File: src/rtl/clock_set_ctrl.sv
// Front-panel edit controller: button debounce, RUN/edit-field FSM, inc/dec strobes, blink mask.
// Optional macro AUTOREPEAT_EN adds held-button auto-repeat of inc/dec strobes.
module clock_set_ctrl #(
    parameter int unsigned DEBOUNCE_CYCLES = 1_000_000,
    parameter int unsigned BLINK_CYCLES    = 12_500_000,
    parameter int unsigned TIMEOUT_S       = 30
`ifdef AUTOREPEAT_EN
   ,parameter int unsigned REPEAT_DELAY    = 25_000_000,
    parameter int unsigned REPEAT_PERIOD   = 5_000_000
`endif
) (
    input  logic       clk,
    input  logic       rst_n,
    input  logic       tick_1s,
    input  logic       sw_mode,
    input  logic       butt_increase,
    input  logic       butt_decrease,
    input  logic       butt_change,
    output logic       run_en,
    output logic [2:0] field_sel,
    output logic       inc_pulse,
    output logic       dec_pulse,
    output logic       view_cal,
    output logic [7:0] blink_mask
);

    localparam int unsigned DB_W   = $clog2(DEBOUNCE_CYCLES + 1);
    localparam int unsigned BL_W   = $clog2(BLINK_CYCLES + 1);
    localparam int unsigned IDLE_W = $clog2(TIMEOUT_S + 1);
    localparam logic [DB_W-1:0]   DB_LAST    = DB_W'(DEBOUNCE_CYCLES - 1);
    localparam logic [BL_W-1:0]   BL_LAST    = BL_W'(BLINK_CYCLES - 1);
    localparam logic [IDLE_W-1:0] IDLE_LIMIT = IDLE_W'(TIMEOUT_S);

    // Encoding matches the field_sel code so the state drives it directly.
    typedef enum logic [2:0] {
        S_RUN   = 3'd0,
        S_HOUR  = 3'd1,
        S_MIN   = 3'd2,
        S_SEC   = 3'd3,
        S_DAY   = 3'd4,
        S_MONTH = 3'd5,
        S_YEAR  = 3'd6
    } state_t;

    state_t state_q, state_d;

    logic [2:0]      raw_n, sync1_n, sync2_n, accepted, press_evt;
    logic [DB_W-1:0] db_cnt [3];
    logic            evt_inc, evt_dec, evt_chg;

    logic              edit, state_change, inc_d, dec_d, blink_clr, idle_clr;
    logic [BL_W-1:0]   blink_cnt;
    logic              blink_phase;
    logic [IDLE_W-1:0] idle_cnt;

`ifdef AUTOREPEAT_EN
    localparam int unsigned REP_MAX = (REPEAT_DELAY > REPEAT_PERIOD) ? REPEAT_DELAY : REPEAT_PERIOD;
    localparam int unsigned REP_W   = $clog2(REP_MAX + 1);
    localparam logic [REP_W-1:0] REP_FIRST_LAST = REP_W'(REPEAT_DELAY - 1);
    localparam logic [REP_W-1:0] REP_NEXT_LAST  = REP_W'(REPEAT_PERIOD - 1);

    logic             held_inc, held_dec, rep_armed, rep_first, rep_fire, press_strobe;
    logic [REP_W-1:0] rep_cnt;
`endif

    // Index 0 = increase, 1 = decrease, 2 = change; buttons are active-low.
    assign raw_n   = {butt_change, butt_decrease, butt_increase};
    assign evt_inc = press_evt[0];
    assign evt_dec = press_evt[1];
    assign evt_chg = press_evt[2];

    always_ff @(posedge clk or negedge rst_n) begin
        if (!rst_n) begin
            sync1_n   <= '1;
            sync2_n   <= '1;
            accepted  <= '0;
            press_evt <= '0;
            for (int unsigned i = 0; i < 3; i++) db_cnt[i] <= '0;
        end else begin
            sync1_n <= raw_n;
            sync2_n <= sync1_n;
            for (int unsigned i = 0; i < 3; i++) begin
                press_evt[i] <= 1'b0;
                if (~sync2_n[i] == accepted[i]) begin
                    db_cnt[i] <= '0;
                end else if (db_cnt[i] == DB_LAST) begin
                    db_cnt[i]    <= '0;
                    accepted[i]  <= ~accepted[i];
                    press_evt[i] <= ~accepted[i];
                end else begin
                    db_cnt[i] <= db_cnt[i] + 1'b1;
                end
            end
        end
    end

    always_ff @(posedge clk or negedge rst_n) begin
        if (!rst_n) state_q <= S_RUN;
        else        state_q <= state_d;
    end

    always_comb begin
        state_d = state_q;
        inc_d   = 1'b0;
        dec_d   = 1'b0;
        edit    = (state_q != S_RUN);
        if (edit && idle_cnt == IDLE_LIMIT) begin
            state_d = S_RUN;
        end else if (evt_chg) begin
            state_d = (state_q == S_YEAR) ? S_RUN : state_t'(state_q + 3'd1);
        end else if (edit) begin
            if (evt_inc && !evt_dec) begin
                inc_d = 1'b1;
            end else if (evt_dec && !evt_inc) begin
                dec_d = 1'b1;
            end
`ifdef AUTOREPEAT_EN
            else if (rep_fire) begin
                inc_d = held_inc;
                dec_d = held_dec;
            end
`endif
        end
        state_change = (state_d != state_q);
        blink_clr    = state_change | inc_d | dec_d | ~edit;
        idle_clr     = state_change | (|press_evt) | ~edit;
`ifdef AUTOREPEAT_EN
        idle_clr     = idle_clr | rep_fire;
`endif
    end

    always_ff @(posedge clk or negedge rst_n) begin
        if (!rst_n) begin
            inc_pulse   <= 1'b0;
            dec_pulse   <= 1'b0;
            blink_cnt   <= '0;
            blink_phase <= 1'b0;
            idle_cnt    <= '0;
        end else begin
            inc_pulse <= inc_d;
            dec_pulse <= dec_d;
            if (blink_clr) begin
                blink_cnt   <= '0;
                blink_phase <= 1'b0;
            end else if (blink_cnt == BL_LAST) begin
                blink_cnt   <= '0;
                blink_phase <= ~blink_phase;
            end else begin
                blink_cnt <= blink_cnt + 1'b1;
            end
            if (idle_clr)                                idle_cnt <= '0;
            else if (tick_1s && idle_cnt != IDLE_LIMIT)  idle_cnt <= idle_cnt + 1'b1;
        end
    end

`ifdef AUTOREPEAT_EN
    // Repeat timing restarts from the press strobe and from each repeat strobe.
    assign held_inc     = accepted[0] & ~accepted[1];
    assign held_dec     = accepted[1] & ~accepted[0];
    assign press_strobe = (evt_inc ^ evt_dec) & (inc_d | dec_d);
    assign rep_fire     = rep_armed && (held_inc || held_dec) &&
                          (rep_cnt == (rep_first ? REP_FIRST_LAST : REP_NEXT_LAST));

    always_ff @(posedge clk or negedge rst_n) begin
        if (!rst_n) begin
            rep_armed <= 1'b0;
            rep_first <= 1'b0;
            rep_cnt   <= '0;
        end else if (!edit || state_change || evt_chg || !(held_inc || held_dec)) begin
            rep_armed <= 1'b0;
            rep_first <= 1'b0;
            rep_cnt   <= '0;
        end else if (press_strobe) begin
            rep_armed <= 1'b1;
            rep_first <= 1'b1;
            rep_cnt   <= '0;
        end else if (rep_fire) begin
            rep_first <= 1'b0;
            rep_cnt   <= '0;
        end else if (rep_armed) begin
            rep_cnt <= rep_cnt + 1'b1;
        end
    end
`endif

    assign run_en    = (state_q == S_RUN);
    assign field_sel = state_q;

    always_comb begin
        view_cal   = 1'b0;
        blink_mask = '0;
        case (state_q)
            S_RUN:                  view_cal = sw_mode;
            S_DAY, S_MONTH, S_YEAR: view_cal = 1'b1;
            default:                view_cal = 1'b0;
        endcase
        if (blink_phase) begin
            case (state_q)
                S_HOUR, S_DAY:  blink_mask = 8'hC0;
                S_MIN, S_MONTH: blink_mask = 8'h30;
                S_SEC:          blink_mask = 8'h0C;
                S_YEAR:         blink_mask = 8'h0F;
                default:        blink_mask = '0;
            endcase
        end
    end

endmodule

File: config.mk
export PLATFORM = ihp-sg13g2
export DESIGN_NAME = clock_set_ctrl
export DESIGN_NICKNAME = d
export VERILOG_FILES = /design/src/rtl/clock_set_ctrl.sv
export SDC_FILE = /design/constraint.sdc
export NUM_CORES = 1
export LEC_CHECK = 0
export ABC_AREA = 1
export BUFFER_PORTS_ARGS = -buffer_cell sg13g2_buf_4
export CELL_PAD_IN_SITES_DETAIL_PLACEMENT = 2
export CELL_PAD_IN_SITES_GLOBAL_PLACEMENT = 2
export CORE_MARGIN = 17
export CORE_UTILIZATION = 44
export DETAILED_ROUTE_END_ITERATION = 7
export PLACE_DENSITY_LB_ADDON = 0.12
export SETUP_SLACK_MARGIN = 0.1
export SLEW_MARGIN = 10
export SYNTH_ARGS = -nofsm -noshare
export SYNTH_HDL_FRONTEND = slang
export SYNTH_SLANG_ARGS = --single-unit
export TNS_END_PERCENT = 100
File: constraint.sdc
create_clock -name clk -period 3.9 [get_ports clk]
set_input_delay 1.17 -clock clk [delete_from_list [all_inputs] [get_ports clk]]
set_output_delay 1.17 -clock clk [all_outputs]
set_load 0.1 [all_outputs]
Word-level counts from Yosys, hierarchy flattened
Index checks and enable logic that the tools add are counted.
{"block": "totals", "ff_bits": 107, "elab_cells": 103, "output_inout_bits": 15}
{"block": "op_classes", "n_mux": 33, "bitwise_logic": 16, "reduce_logical": 17, "addsub": 6, "eq_ne": 16}
{"operator": "$mux 20", "count": 6}
{"operator": "$add 20x1->20 const B", "count": 3}
{"operator": "$eq 20x20->1 const B", "count": 3}
{"operator": "$mux 24", "count": 2}
{"operator": "$pmux 8 s4", "count": 1}
{"operator": "$add 24x1->24 const B", "count": 1}
{"operator": "$eq 24x24->1 const B", "count": 1}
{"operator": "$mux 1", "count": 17}
{"operator": "$not 1->1", "count": 11}
{"operator": "$mux 5", "count": 2}
{"operator": "$eq 3x3->1 const B", "count": 3}
{"operator": "$mux 3", "count": 3}
{"operator": "$mux 8", "count": 1}
{"operator": "$eq 3x2->1 const B", "count": 2}
{"operator": "$reduce_and 2->1", "count": 3}
{"operator": "$reduce_or 3->1", "count": 2}
{"operator": "$add 5x1->5 const B", "count": 1}
{"operator": "$eq 5x5->1 const B", "count": 1}
{"operator": "$ne 5x5->1 const B", "count": 1}
{"operator": "$or 1x1->1", "count": 5}
{"operator": "$logic_and 1x1->1", "count": 4}
{"operator": "$reduce_bool 2->1", "count": 2}
{"operator": "$reduce_or 2->1", "count": 2}
{"operator": "$add 3x1->3 const B", "count": 1}
{"operator": "other kinds (7)", "count": 10}

Logic depth before layout (Yosys ltp)
Gate-level depths: netlist of run 1.
{"block": "depth", "word_depth": 10, "ltp_mapped": 18, "ltp_nobuf": 18}

Worst setup path before layout of run 1
OpenSTA, ideal clock, no wires.
{"block": "synth_path", "kind": "register to output", "startpoint": "register state_q[2], in the netlist field_sel[2]", "endpoint": "output port view_cal", "path_buffers": 1, "required_time_ns": 2.730, "setup_slack_ns": 0.074, "arrival_ns": 2.656, "path_stages_with_launch": 5, "cell_sequence": "dfrbpq_1 -> buf_1 -> nor3_1 -> inv_1 -> o21ai_1"}
{"block": "synth_between", "elab_cells_between_ends": 6, "cone_classes": "3 x eq/ne; 1 x mux; 2 x reduce/logical"}
{"item": "start, declared", "line": "45", "source": "state_t state_q, state_d;"}
{"item": "start signal, assigned", "line": "99", "source": "else state_q <= state_d;"}
{"item": "$logic_not 3->1"}
{"item": "named net run_en", "line": "19", "source": "output logic run_en,"}
{"item": "$pmux 1 s2", "line": "192", "source": "case (state_q)"}
{"item": "end, declared", "line": "23", "source": "output logic view_cal,"}
The timed path passes the listed nets, and every way through them passes these cells.

Final worst setup path of run 1
{"block": "layout_path", "startpoint": "input port sw_mode", "endpoint": "output port view_cal"}
{"block": "layout_between", "elab_chain_len": 1}
{"item": "start, declared", "line": "15", "source": "input logic sw_mode,"}
{"item": "$pmux 1 s2", "line": "192"}
Every way passes these cells.

==> results of run 1 <==
[Yosys cell counts]
cell type,count,area [um2]
nor2_1,108,784
dfrbpq_1,107,5240
nor3_1,85,771
inv_1,82,446
nand2_1,45,327
nand4_1,11,120
nand3_1,10,90.7
o21ai_1,10,90.7
a21oi_1,9,81.6
buf_1,9,65.3
nor2b_1,9,81.6
nor2b_2,9,114
nand2_2,7,76.2
nor3_2,7,114
and2_1,5,45.4
nor2_2,5,54.4
nor4_1,5,54.4
xnor2_1,4,58.1
xor2_1,4,58.1
a221oi_1,2,29.0
nand2b_1,2,18.1
nand3b_1,2,25.4
inv_8,1,18.1
nor4_2,1,21.8
[path summary, 6_finish.rpt]
kind / end / depth (start not counted) / from
max: view_cal / 4 / sw_mode
min: sync2_n[2] / 0 / sync1_n[2]
max reg2reg: db_cnt[59] / 18 / db_cnt[40]
min reg2reg: sync2_n[2] / 0 / sync1_n[2]
max in group asynchronous: db_cnt[12] / 4 / rst_n
min in group asynchronous: db_cnt[54] / 1 / rst_n
[logic make-up after synthesis]
group | share of synthesized area [%]
buffers and inverters | 6.03
flip-flops | 59.7
AO/OA/AOI/OAI | 2.29
XOR/XNOR | 1.32
AND/OR/NAND/NOR | 30.7
[area by class of cell]
cell class | instances | area [um2] | area share [%]
Clock buffer | 17 | 749 | 7.52
Timing Repair Buffer | 43 | 464 | 4.66
Clock inverter | 5 | 27.2 | 0.273
Inverter | 83 | 464 | 4.66
Sequential cell | 107 | 5240 | 52.6
Multi-Input combinational cell | 340 | 3020 | 30.3
[through the flow]
stage	setup slack, ns	total power, mW	instances	cell area, um2
after floorplan	0.628	1.52	539	8790
after global placement	1.18	1.55	573	9190
after detailed placement	1.13	1.55	573	9190
after CTS	1.13	2.48	595	9970
after global routing	1.11	2.52	595	9970
final	1.14	2.46	595	9970
[flip-flops by register name, indices dropped and copies added (netlist names)]
name / count
sync2_n: 3
field_sel: 3
inc_pulse: 1
db_cnt: 60
blink_phase: 1
dec_pulse: 1
accepted: 3
sync1_n: 3
idle_cnt: 5
blink_cnt: 24
press_evt: 3
[per-layer routing]
layer   routed length, um  up-vias  part of all wire, %
Metal1                  -     1926                    -
Metal2               8720     1633                   60
Metal3               5810       23                   40
Metal4                115        0                 0.79
Metal5                  0        -                    0
[worst max-delay path: stages]
cell	delay (ns)
buf_4	0.06
inv_1	0.03
o21ai_1	0.12
buf_4	0.20
[power by group]
| group | switching (mW) | internal (mW) |
|---|---|---|
| logic | 0.0272 | 0.0105 |
| registers | 0.00297 | 1.49 |
| clock network | 0.306 | 0.617 |
==> run metrics, run 1 <==
status finished, violations left; failing checks max-fanout violations; final wirelength 14600 um; CORE AREA 19100 um2; routing usage on Metal4 0%; Pleak 610 nW; endpoints failing hold 0; cts repair resizes 0; first-pass GRT wire length 25500 um; routability cong. 0.449; Pwr Density 246 nW/um2; register area share after synthesis 59.7%; post-layout net count 599; vias per inst 6.02; Syn Std Cell Area 8790 um2; Antenna Nets Post-Route 0; WP data arrival 1.59 ns; RSZ-0062 raised after global routing no; vias in the first global route 4062; worst reg-to-reg setup slack 1.82 ns; H-tree depth 4; Die X 175 um; worst-margin pin slew 0.301 ns; drt initial violations 129; max-fanout violation count 1; WL per Instance 24.6 um; synthesis-to-finish area growth 13.5%; tapcell count 0; Crit. End Element primary output; Avg Cell Area, Syn 16.3 um2; I/O pin count 22; DIE AREA 30700 um2; Slew HR 88.0%; maximum vdd drop 2840 uV; First-pass DRT Iterations 4; commonest non-fill, non-tap cells in the layout 108 x nor2_1, 107 x dfrbpq_1, 87 x inv_1; clk slew on worst S/H paths 0.03 ns; Die H 175 um; Site Rows 36; hold_ws 0.194 ns; Skew-Pair Late Insertion Delay 0.29 ns; Detail Placement HPWL 11000 um; Global Route Usage Sum 6.98%; Core Util, Final 52.1%; via count 3582; FILL cells 1180; Initial Utilization 45.9%; kind of critical path in2out; TNS Setup 0 ns; Setup crit start kind primary input; root buffer cell buf_8; PortBufs 21; Slew Limit Fails 0; final period utilization 70.8%; register bit total from synthesis 107; most common cell after layout, fill and taps aside nor2_1; Synth Warn # 1; clk sinks 107; fmax 0.362 GHz; CTS Hold Bufs 0; largest net degree at the start of global routing 17; # diodes 0; TritonCTS clock tree built; post-CTS setup buffers 0; syn nets 546; crit path max fanout 1; Metal2 global-route usage 19.2%; cts bufs inserted 17; CTS max path bufs 2; skew final 0.00351 ns; DRC viols 0; antenna violations before repair 0; worst min path class reg2reg; grt ovf 0; Required @ worst endpoint 2.73 ns; Synth Instances 539; final setup vio count 0; max-cap violations 0; share of post-route cells with drive strength above 1 11.6%; Metal3 usage 9.78%; layer with the highest usage Metal2; post-route minimum period 2.76 ns; distinct cell type count after synthesis 24
Power figures use the tool's default switching activity.
==> run 2, diff against run 1 <==
CORE_UTILIZATION = 41   (was 44)
clock period = 2.8 ns   (was 3.9 ns; I/O delays follow)
==> run 2 against run 1 <==
Compared with the run above:
- the run still ends with max-fanout violations unresolved
- clock power increased by 46%
- sequential share of layout area shrank 0.40 points
- critical path type is now reg2reg
- first-iteration DRC count grew 25%
- critical endpoint is now blink_cnt[23]
- largest cell class unchanged
==> run metrics, run 2 (synthesis gave the netlist of run 1 again) <==
CTS max path bufs 2; max-cap violations 0; maximum vdd drop 8080 uV; cts bufs inserted 17; FILL cells 1318; DRT Metal2 WL 8150 um; status finished, violations left; Multi-input gate area 3020 um2; share of post-route cells with drive strength above 1 12.0%; FF/Latch Area 5250 um2; Pleak 718 nW; root buffer cell buf_8; TNS Setup 0 ns; Slew HR 88.7%; DP Area 9210 um2; Biggest register db_cnt; grt ovf 0; largest net degree at the start of global routing 17; synthesis-to-finish area growth 14.5%; DIE AREA 32500 um2; Die H 180 um; PortBufs 21; Setup crit start kind flip-flop; clk slew on worst S/H paths 0.03 ns; worst-margin pin slew 0.284 ns; CTS Hold Bufs 0; skew final 0.00698 ns; final period utilization 75.1%; Setup crit end blink_cnt[23]; WL Metal3 6170 um; RR Endpoint blink_cnt[23]; RSZ-0062 raised after global routing no; vias per inst 5.98; final setup vio count 0; crit path max fanout 4; final instance area 10100 um2; kind of critical path reg2reg; Die X 180 um; Crit. End Element flip-flop; I/O pin count 22; antenna violations before repair 0; Global Route Usage Sum 6.24%; vias in the first global route 4056; first-pass GRT wire length 24500 um; largest registers db_cnt (60), blink_cnt (24), idle_cnt (5); tapcell count 0; endpoints failing hold 0; TritonCTS clock tree built; via count 3626; Initial Utilization 41.9%; routability cong. 0.501; Skew-Pair Late Insertion Delay 0.30 ns; Setup crit start blink_cnt[2]; Required @ worst endpoint 2.98 ns; final wirelength 14300 um; post-route minimum period 2.10 ns; Detail Placement HPWL 11000 um; worst reg2reg startpoint blink_cnt[2]; H-tree depth 4; max-fanout violation count 1; First-pass DRT Iterations 4; Antenna Nets Post-Route 0; max reg flops 60; post-layout net count 600; Site Rows 38; most common cell after layout, fill and taps aside nor2_1; depth of the most critical reg-to-reg path 11; WP data arrival 2.28 ns; DR top layer Metal4; commonest non-fill, non-tap cells in the layout 108 x nor2_1, 104 x dfrbpq_1, 86 x inv_1; cts repair resizes 0; Slew Limit Fails 0; worst reg-to-reg setup slack 0.70 ns; drt initial violations 161; WL per Instance 23.7 um; post-CTS setup buffers 0; DRC viols 0; worst min path class reg2reg; Pwr Density 346 nW/um2; Metal4 wire len 21 um; clk sinks 107; CORE AREA 21000 um2; # diodes 0; fmax 0.476 GHz; failing checks max-fanout violations
## run 2: changes by cell type in the layout (fill, tap and decap cells not counted), sizes merged
cell / before / now
buf: 60 / 71
## run 2: area by class of cell
| type | count | area share, % |
|---|---|---|
| multi-input combinational | 340 | 30.1 |
| clock inverter | 5 | 0.271 |
| inverter | 83 | 4.64 |
| timing repair buffer | 44 | 4.69 |
| sequential | 107 | 52.2 |
| clock buffer | 27 | 8.17 |
## run 2: through the flow
step | hold WS, ns | utilization [%] | cells | worst slack (ns) | total power [mW]
5_1_grt | 0.206 | 48.0 | 606 | 0.422 | 3.58
4_1_cts | 0.198 | 48.0 | 606 | 0.686 | 3.51
3_3_place_gp | 0.187 | 43.9 | 574 | 0.758 | 2.15
3_5_place_dp | 0.186 | 43.9 | 574 | 0.719 | 2.16
6_report | 0.197 | 48.0 | 606 | 0.698 | 3.48
2_1_floorplan | 0.184 | - | 539 | 0.0790 | 2.12
## run 2: critical path: stages, from the launching register on
cell and delay (ns):
dfrbpq_1 0.24, inv_8 0.04, nor3_2 0.14, nand4_1 0.23, nor3_2 0.18, nand4_1 0.24, nor3_2 0.17, nand4_1 0.25
nor3_2 0.19, nand3_1 0.15, nand2_1 0.06, nor2b_2 0.10
## run 2: how the worst min path moves through the flow
stage,start,end,cells past startpoint
2_1_floorplan,sync1_n[0],sync2_n[0],0
3_3_place_gp,sync1_n[0],sync2_n[0],0
3_5_place_dp,sync1_n[0],sync2_n[0],0
4_1_cts,sync1_n[2],sync2_n[2],0
5_1_grt,sync1_n[2],sync2_n[2],0
6_report,sync1_n[0],sync2_n[0],0
## run 2: power breakdown
part	switching, mW	internal [mW]	total, mW
logic	0.0376	0.0148	0.0525
registers	0.00427	2.08	2.08
clock network	0.447	0.901	1.35
## run 2: per-layer routing
layer   GRT usage, %  vias up
Metal5             0        -
Metal4             0        0
Metal3          9.41        6
Metal2          16.4     1687
Metal1             -     1933
==> run 3, diff against run 2 <==
CORE_UTILIZATION = 37   (was 41)
clock period = 1.8 ns   (was 2.8 ns; I/O delays follow)
==> run 3 against run 2 <==
Compared with the run above:
- the run ends with max-fanout violations, negative setup slack unresolved
- via count increased by 20%
- design area increased by 17%
- first-iteration DRC count increased by 36%
- largest power group unchanged
- non-clock buffer count increased by 155
- global-route usage increased by 0.60 points
- wire length increased by 44%
- sequential power increased by 56%
==> run metrics, run 3 (synthesis gave the netlist of run 1 again) <==
Sw Share 15.0%; antenna violations before repair 0; final setup vio count 11; Global Route Usage Sum 6.84%; synthesis-to-finish area growth 33.9%; Slew HR 89.0%; Skew-Pair Late Insertion Delay 0.31 ns; kind of critical path reg2reg; crit path max fanout 2; Detail Placement HPWL 11300 um; Antenna Nets Post-Route 0; Setup crit start kind flip-flop; Slew Limit Fails 0; skew final 0.0155 ns; Pleak 770 nW; Metal4 wire len 253 um; RSZ-0062 raised after global routing yes; max-fanout violation count 1; clock power share 39.1%; share of post-route cells with drive strength above 1 26.7%; clk sinks 107; WP data arrival 2.22 ns; part of the power in registers 59.1%; Required @ worst endpoint 1.97 ns; Pwr Density 467 nW/um2; Biggest register db_cnt; maximum vdd drop 19500 uV; max reg flops 60; cts bufs inserted 17; WL Metal3 7590 um; via count 4348; failing checks max-fanout violations, negative setup slack; Worst Min Path Start sync1_n[1]; Initial Utilization 37.8%; Site Rows 40; FF/Latch Area 5270 um2; I/O pin count 22; total power 5.49 mW; final wirelength 20600 um; Comb pwr share 1.8%; fmax 0.486 GHz; Hold Path Cell Cnt 0; routability cong. 0.491; commonest non-fill, non-tap cells in the layout 151 x buf_1, 93 x dfrbpq_1, 87 x nor2_1; Die H 188 um; Multi-input gate area 3390 um2; WL per Instance 27.1 um; status finished, violations left; CTS max path bufs 2; PortBufs 21; most common cell after layout, fill and taps aside buf_1; drt initial violations 219; H-tree depth 4; RR Endpoint db_cnt[5]; grt ovf 0; worst min path class reg2reg; DIE AREA 35400 um2; worst reg-to-reg setup slack -0.26 ns; largest net degree at the start of global routing 17; First-pass DRT Iterations 4; final period utilization 114%; Crit. End Element flip-flop; worst reg2reg startpoint db_cnt[1]; largest registers db_cnt (60), blink_cnt (24), idle_cnt (5); worst setup margin -0.256 ns; vias per inst 5.71; vias in the first global route 4463; Hold Crit Endpoint sync2_n[1]; clk slew on worst S/H paths 0.03 ns; Die X 188 um; Internal Power 4.67 mW; TritonCTS clock tree built; tapcell count 0; endpoints failing hold 0; CTS Hold Bufs 0; Setup WS pre-CTS -0.111 ns; post-route minimum period 2.06 ns; max-cap violations 0; NetSw 0.821 mW; # diodes 0; DRT Metal2 WL 12800 um; post-layout net count 755; root buffer cell buf_8; depth of the most critical reg-to-reg path 23; DRC viols 0; FILL cells 1458; CORE AREA 23200 um2; first-pass GRT wire length 28400 um; worst-margin pin slew 0.276 ns
## run 3: layout make-up
cell class	instances	share of cell area, %
clock buffers	27	6.99
clock inverters	5	0.231
inverters	83	4.15
multi-input cells	340	28.8
flip-flops and latches	107	44.8
repair buffers	199	15.1
## run 3: metrics by stage
step	util, %	TNS, ns	hold slack [ns]	area, um2	std cells
6_report	50.7	-1.08	0.193	11800	761
5_1_grt	50.7	-3.94	0.200	11800	761
4_1_cts	46.9	0	0.190	10900	700
3_5_place_dp	40.5	-0.408	0.185	9400	596
2_1_floorplan	-	-0.639	0.184	8910	539
3_3_place_gp	40.5	0	0.184	9400	596
## run 3: routing by layer
metal,track usage (%),vias to the layer above,share of wire (%)
Metal4,0.0630,0,1.2
Metal3,9.73,34,37
Metal5,0,-,0
Metal2,18.6,2067,62
Metal1,-,2247,-
## run 3: worst max-delay path by stage
stage                 startpoint         end  slack [ns]  cells past startpoint
global route           db_cnt[1]   db_cnt[5]       -0.39                     23
global placement       db_cnt[0]  db_cnt[19]        0.05                     16
detailed placement     db_cnt[0]  db_cnt[19]       -0.11                     16
finish                 db_cnt[1]   db_cnt[5]       -0.26                     23
floorplan           field_sel[2]    view_cal       -0.62                      4
CTS                    db_cnt[0]  db_cnt[19]        0.03                     16
## run 3: repair_timing
item / CTS / global route
resized for setup: 28 / 101
setup endpoints to repair: 24 / 43
pin swaps: 16 / 42
setup buffers: 72 / 61
gates cloned: 0 / 0
## run 3: critical path, stage by stage (launching register included)
cell	delay (ns)
dfrbpq_2	0.20
nand2_2	0.07
nor2b_2	0.11
nand2_2	0.09
nor2b_2	0.08
buf_1	0.09
buf_1	0.07
buf_1	0.06
buf_1	0.06
buf_1	0.06
buf_1	0.07
buf_1	0.07
buf_2	0.08
buf_2	0.07
buf_1	0.06
buf_1	0.08
buf_1	0.08
buf_1	0.07
buf_1	0.07
buf_2	0.09
buf_8	0.07
buf_8	0.06
nor2_2	0.03
nor3_2	0.09
## run 3: power groups by stage
stage,Sequential [mW],Clock [mW],Combinational [mW]
floorplan,3.27,0,0.0269
global route,3.24,2.28,0.111
global placement,3.27,0,0.0842
CTS,3.24,2.17,0.0888
detailed placement,3.27,0,0.0869
finish,3.25,2.15,0.0997
